`src/rtl/sec_bloques_datos.sv`:
```
// Enable sequencer for the clock/date/chronometer counter blocks: one-hot enables,
// manual single-channel dwell or full scan with a one-cycle gap between channels.
module sec_bloques_datos #(
   parameter int N_CH    = 5,
   parameter int SEL_W   = 4,
   parameter int DWELL_W = 8
) (
   input  logic               i_clk,
   input  logic               i_reset,
   input  logic               i_start,
   input  logic               i_modo,
   input  logic [SEL_W-1:0]   i_selec,
   input  logic [DWELL_W-1:0] i_dwell,
   output logic [N_CH-1:0]    o_enable_cont,
   output logic [SEL_W-1:0]   o_canal_act,
   output logic               o_busy,
   output logic               o_done,
   output logic               o_error_sel
);

   typedef enum logic [1:0] {IDLE, HOLD, GAP, FIN} state_t;

   localparam logic [SEL_W-1:0] LAST_CH = SEL_W'(N_CH - 1);

   state_t             r_state;
   state_t             w_next;
   logic               r_modo;
   logic [DWELL_W-1:0] r_dwell;
   logic [DWELL_W-1:0] r_cnt;
   logic [SEL_W-1:0]   r_canal;
   logic [SEL_W-1:0]   w_canal_next;
   logic [N_CH-1:0]    w_enable_next;
   logic               w_busy_next;
   logic               w_done_next;
   logic               w_err_next;
   logic               w_sel_bad;
   logic               w_last;

   // One extra bit so that N_CH = 2^SEL_W never flags a selection as invalid.
   assign w_sel_bad = ({1'b0, i_selec} >= (SEL_W + 1)'(N_CH));
   assign w_last    = (r_cnt == r_dwell);

   always_ff @(posedge i_clk) begin
      if (i_reset) r_state <= IDLE;
      else         r_state <= w_next;
   end

   always_comb begin
      w_next = r_state;
      case (r_state)
         IDLE: if (i_start && (i_modo || !w_sel_bad)) w_next = HOLD;
         HOLD: if (w_last) w_next = (!r_modo || r_canal == LAST_CH) ? FIN : GAP;
         GAP:  w_next = HOLD;
         FIN:  w_next = IDLE;
         default: w_next = IDLE;
      endcase
   end

   // Outputs are computed one cycle ahead from the next state and then registered.
   always_comb begin
      w_canal_next = r_canal;
      if (r_state == IDLE && w_next == HOLD) w_canal_next = i_modo ? '0 : i_selec;
      else if (r_state == GAP)               w_canal_next = r_canal + 1'b1;
      w_enable_next = '0;
      for (int k = 0; k < N_CH; k++) begin
         if (w_next == HOLD && w_canal_next == SEL_W'(k)) w_enable_next[k] = 1'b1;
      end
      w_busy_next = (w_next == HOLD) || (w_next == GAP);
      w_done_next = (w_next == FIN);
      w_err_next  = (r_state == IDLE) && i_start && !i_modo && w_sel_bad;
   end

   always_ff @(posedge i_clk) begin
      if (i_reset) begin
         r_modo        <= 1'b0;
         r_dwell       <= DWELL_W'(1);
         r_cnt         <= '0;
         r_canal       <= '0;
         o_enable_cont <= '0;
         o_busy        <= 1'b0;
         o_done        <= 1'b0;
         o_error_sel   <= 1'b0;
      end else begin
         if (r_state == IDLE && i_start) begin
            r_modo  <= i_modo;
            r_dwell <= (i_dwell == '0) ? DWELL_W'(1) : i_dwell;
         end
         if (w_next == HOLD && r_state != HOLD) r_cnt <= DWELL_W'(1);
         else if (r_state == HOLD && !w_last)   r_cnt <= r_cnt + 1'b1;
         r_canal       <= w_canal_next;
         o_enable_cont <= w_enable_next;
         o_busy        <= w_busy_next;
         o_done        <= w_done_next;
         o_error_sel   <= w_err_next;
      end
   end

   assign o_canal_act = r_canal;

endmodule
```
`config.mk`:
```
export PLATFORM = ihp-sg13g2
export DESIGN_NAME = sec_bloques_datos
export DESIGN_NICKNAME = d
export VERILOG_FILES = /design/src/rtl/sec_bloques_datos.sv
export SDC_FILE = /design/constraint.sdc
export NUM_CORES = 1
export LEC_CHECK = 0
export BUFFER_PORTS_ARGS = -buffer_cell sg13g2_buf_4
export CAP_MARGIN = 30
export CORE_AREA = 20 20 96 99
export CTS_CLUSTER_SIZE = 6
export DETAILED_ROUTE_END_ITERATION = 12
export DIE_AREA = 0 0 116 119
export HOLD_SLACK_MARGIN = 0.1
export PLACE_DENSITY = 0.86
export SETUP_SLACK_MARGIN = 0.3
export SLEW_MARGIN = 20
export SYNTH_ARGS = -nofsm -noshare
export SYNTH_HDL_FRONTEND = slang
export SYNTH_SLANG_ARGS = --single-unit
```
`constraint.sdc`:
```
create_clock -name i_clk -period 1.2 [get_ports i_clk]
set_input_delay 0.18 -clock i_clk [delete_from_list [all_inputs] [get_ports i_clk]]
set_output_delay 0.18 -clock i_clk [all_outputs]
set_load 0.02 [all_outputs]
```
After elaboration in Yosys (flattened, before gate mapping) --
Index checks and enable logic that the tools add are counted.
Word-level totals: register bits after elaboration 31, input port bits 16, output and inout port bits 12
Cells by class: add/sub/neg operators 2, $lt $le $gt $ge 1, equal/unequal tests 13, muxes and demuxes 15, reduce and logical (&&, ||, !) cells 24
Operator list (count):
- $logic_and A1 B1 Y1 | 12
- $mux W4 | 3
- $add A8 B1 Y8 const B | 1
- $eq A2 B2 Y1 const B | 4
- $eq A4 B2 Y1 const B | 2
- $eq A4 B3 Y1 const B | 2
- $eq A8 B8 Y1 | 1
- $logic_not A8 Y1 | 1
- $mux W1 | 8
- $mux W8 | 1
- $pmux W2 S4 | 1
- $add A4 B1 Y4 const B | 1
- $eq A2 B1 Y1 const B | 2
- $eq A4 B1 Y1 const B | 1
- $ge A4 B3 Y1 const B | 1
- $logic_not A1 Y1 | 4
- $logic_not A4 Y1 | 1
- $mux W2 | 2
- $logic_or A1 B1 Y1 | 3
- $logic_not A2 Y1 | 1
- $ne A2 B1 Y1 const B | 1
- $reduce_bool A2 Y1 | 1
- $reduce_or A2 Y1 | 1

Depth between registers and ports, before layout --
depth in word-level cells 12, depth in mapped cells 6, depth with buffers taken out 5

Worst setup path after synthesis --
Ideal clock, no wire load.
kind input to register, start in i_selec[0], end reg o_enable_cont[0], setup time 120 ps, arrival 999 ps, required time 1080 ps, setup slack 80 ps, cell stages on the path 5, path through o21ai_1 > a221oi_1 > or3_1 > a221oi_1 > and4_1
Between the ends: longest elaborated chain between the ends 12
RTL lines:
- start: declaration | RTL line 12 | input logic [SEL_W-1:0] i_selec,
- $ge A4 B3 Y1 | RTL line 40 | assign w_sel_bad = ({1'b0, i_selec} >= (SEL_W + 1)'(N_CH));
- $logic_not A1 Y1 | RTL line 51 | IDLE: if (i_start && (i_modo || !w_sel_bad)) w_next = HOLD;
- $logic_or A1 B1 Y1 | RTL line 51
- $logic_and A1 B1 Y1 | RTL line 51
- $mux W2 | RTL line 51
- $pmux W2 S4 | RTL line 50 | case (r_state)
- $eq A2 B1 Y1 | RTL line 62, 66
- $logic_and A1 B1 Y1 | RTL line 62 | if (r_state == IDLE && w_next == HOLD) w_canal_next = i_modo ? '0 : i_selec;
- $mux W4 | RTL line 62
- $logic_not A4 Y1 | RTL line 66 | if (w_next == HOLD && w_canal_next == SEL_W'(k)) w_enable_next[k] = 1'b1;
- $logic_and A1 B1 Y1 (*) | RTL line 66
- $mux W1 (*) | RTL line 66
- end signal: assignment | RTL line 91 | o_enable_cont <= w_enable_next;
- end: declaration | RTL line 14 | output logic [N_CH-1:0] o_enable_cont,
Every way passes the cells marked *; elsewhere a longest branch is shown, timed or not. A chain may end at the register's enable or synchronous reset.

Worst setup path in the final report --
start reg r_state[0], end reg o_enable_cont[0]
Between the ends: longest elaborated chain between the ends 8
RTL lines:
- start: declaration | RTL line 25 | state_t r_state;
- start signal: assignment | RTL line 45 | else r_state <= w_next;
- $eq A2 B2 Y1 (tied with other cells) | RTL line 50
- $pmux W2 S4 | RTL line 50
- $eq A2 B1 Y1 | RTL line 62, 66
- $logic_and A1 B1 Y1 | RTL line 62
- $mux W4 | RTL line 62
- $logic_not A4 Y1 | RTL line 66
- $logic_and A1 B1 Y1 (*) | RTL line 66
- $mux W1 (*) | RTL line 66
Marked as above.

==> results.cfg <==
[status]
status = finished with violations
violations = negative setup slack

[placed_design]
dpl.hpwl_um = 4403
port_buffers = 27
routabilityCongestion = 0.5090

[cts]
cts_max_level = 3
clk_pin_slew_ns = 0.04
cts_tree = built
cts_sinks = 31
clk_latency_ns = 0.23
cts_root_buf = buf_4
ctsLongestPathBuffers = 2
cts_buffers = 9

[grt]
grt_overflow = 0
grtUsageTotal_pct = 6.647
grt_pass1_vias = 1634
grt_max_degree = 9
grt_pass1_wl_um = 10050
antenna_found_initial = 0

[min_path]
min-delay-start = i_dwell[6]
holdPathEnd = r_dwell[6]$_SDFFE_PP0P_
hold_class = in -> reg
hold_path_depth = 3

[yosys]
postSynthAreaPerCell_sq_um = 16.16
ys_seq_elements = 31
syn_area_sq_um = 3070
ys_top_cells_by_area = dfrbpq_1 49%, a21oi_1 6.8%, nand2_1 5.4%, xnor2_1 4.7%, or3_1 4.1%
ys_seq_area_share_pct = 49.47
synth.distinct_cells = 30
yosysTopAreaCell = dfrbpq_1
synthTopCellsByCount = 31 x dfrbpq_1, 23 x a21oi_1, 23 x nand2_1
synth_top_area_share_pct = 49.47
postSynthCellCount = 190
synth.most_common_cell = dfrbpq_1
synth_flop_cell = dfrbpq_1
ys_warn_count = 1

[floorplanning]
fp-row-count = 20
initial_core_util_pct = 53.54
die_w_um = 116
die_h_um = 119
design.core.area_sq_um = 5734
pin_count = 28
taps = 0
dieArea_sq_um = 13800

[routing]
vias = 1787
antenna_left = 0
drc = 0
wl_metal4_um = 669
top_layer = Metal5
wl_per_cell_um = 23.44
dr_wl_metal3_um = 2686
wirelength_um = 7056
dr.first_iter.drc_count = 136
drt-metal2-wl_um = 3669
drtPass1Iterations = 4
via_per_inst = 5.937

[sta]
maxSlewViolCount = 0
period_needed_ns = 1.222
period_share_pct = 101.8
fmax_mhz = 818.6
drv_fanout = 0
tns_ns = -0.04178
max_slew_margin_pct = 89.08
setup_ws_ns = -0.02164
rsz0062_at_grt = yes
finalSetupViolCount = 3
max_slew.worst_pin.slew_ns = 0.2738
hold_violations = 0
fin_worst_skew_ns = 0.01172

[pwr]
power_uw = 2430
ir_worst_vdd_v = 0.004133
p_per_area_nw_per_um2 = 559.7
cellLeakagePower_uw = 0.1181

[layout]
antenna_cells = 0
fillCellCount = 247
layout.nets = 312
synthToLayoutAreaGrowth_pct = 41.43
drive_gt1_share_pct = 30.90

[worst_setup_path]
endpoint_kind = flip-flop
worstPathCellList = buf_1, nand2b_1, nor2_1, o21ai_1, a221oi_1, and4_1
cp_slowest_stage_delay_ns = 0.26
crit_slowest_cell = a221oi_1
crit_fanout = 5
start_kind = flip-flop
r2r_end = o_enable_cont[0]$_SDFF_PP0_
r2r_cells = 6
cp.required_ns = 1.30
arrival_ns = 1.32
reg2reg_from = r_state[0]$_SDFF_PP0_
reg2reg_slack_ns = -0.02
crit_type = reg -> reg

[flow_run]
drv_cap = 0
-- repair_timing --
action,CTS,global route
hold buffers,0,1
hold endpoints to repair,0,1
endpoints found under the setup margin,29,30
setup buffers,18,11
pin swaps,27,29
gates resized for setup,15,30
-- layout make-up --
cell class / count / area (sq um) / share of cell area, %
repair buffers: 71 / 783.8 / 18.05
multi-input cells: 142 / 1553 / 35.77
inverters: 10 / 54.43 / 1.254
clock inverters: 1 / 5.443 / 0.1254
clock buffers: 15 / 174.2 / 4.012
flip-flops and latches: 31 / 1546 / 35.60
tie cells: 31 / 225.0 / 5.182
-- cells by family (layout without fill, tap and decap cells) --
logic type	after synthesis	after routing	share of synthesized area, %
buffers and inverters	16	97	3.428
XOR/XNOR	12	12	5.674
other	1	31	0.2364
multiplexers	1	1	0.5910
flip-flops	31	31	49.47
AND/OR/NAND/NOR	83	83	25.89
AO/OA/AOI/OAI	46	46	14.71
-- worst max-delay path: cells and delay by family (launching register included) --
kind	cells	cell delay (ns)
DFF	1	0.21
and+or+nand+nor	3	0.40
AOI/OAI and AO/OA	2	0.39
buffers and inverters	1	0.09
-- registers in the layout (all words and copies together) (netlist names) --
name,cells
o_enable_cont,5
r_cnt,8
r_modo,1
r_state,2
o_canal_act,4
o_done,1
o_busy,1
r_dwell,8
o_error_sel,1
-- cell usage in the layout, fill, tap and decap left out, types with 4 or more instances in the layout --
cell type and n:
nand2_2 8, dfrbpq_1 16, a221oi_1 4, inv_1 11, a21oi_2 9, tiehi 31, or3_1 10, xnor2_1 10
nor2_1 6, dfrbpq_2 15, and2_1 6, nand4_1 6, a21oi_1 14, buf_4 37, nand2_1 15, o21ai_1 14
nand2b_1 4, buf_1 33, buf_2 13, nand3_1 5
-- where the power goes --
group          switching (uW)  internal [uW]
logic                     192            155
registers                20.0           1460
clock network             271            333
total                     483           1950
-- how the worst max path moves through the flow --
stage                                      from                     endpoint  slack [ns]  cells past startpoint
after floorplan                      i_selec[1]  o_enable_cont[0]$_SDFF_PP0_        0.13                      5
after global placement               i_selec[1]  o_enable_cont[0]$_SDFF_PP0_       0.003                      6
after detailed placement             i_selec[1]  o_enable_cont[0]$_SDFF_PP0_       -0.06                      6
after CTS                 r_state[1]$_SDFF_PP0_  o_enable_cont[1]$_SDFF_PP0_        0.08                      5
after global routing      r_state[0]$_SDFF_PP0_  o_enable_cont[1]$_SDFF_PP0_       -0.11                      6
final                     r_state[0]$_SDFF_PP0_  o_enable_cont[0]$_SDFF_PP0_       -0.02                      6
-- per-stage QoR --
stage	instance area, sq um	util [%]	std cells	setup WS (ns)	hold slack [ns]
after global routing	4342	75.73	301	-0.1133	0.1059
after CTS	4110	71.68	289	0.08149	0.1105
after floorplan	3317	-	220	0.1344	0.2766
after detailed placement	3756	65.51	255	-0.05626	0.2967
final	4342	75.73	301	-0.02164	0.1286
after global placement	3756	65.51	255	0.002671	0.2893
-- metal layers --
| layer | vias up | track usage [%] |
|---|---|---|
| Metal1 | 880 | - |
| Metal2 | 798 | 18.17 |
| Metal3 | 106 | 9.626 |
| Metal4 | 3 | 0.03535 |
| Metal5 | - | 0 |
Power figures use the tool's default switching activity.
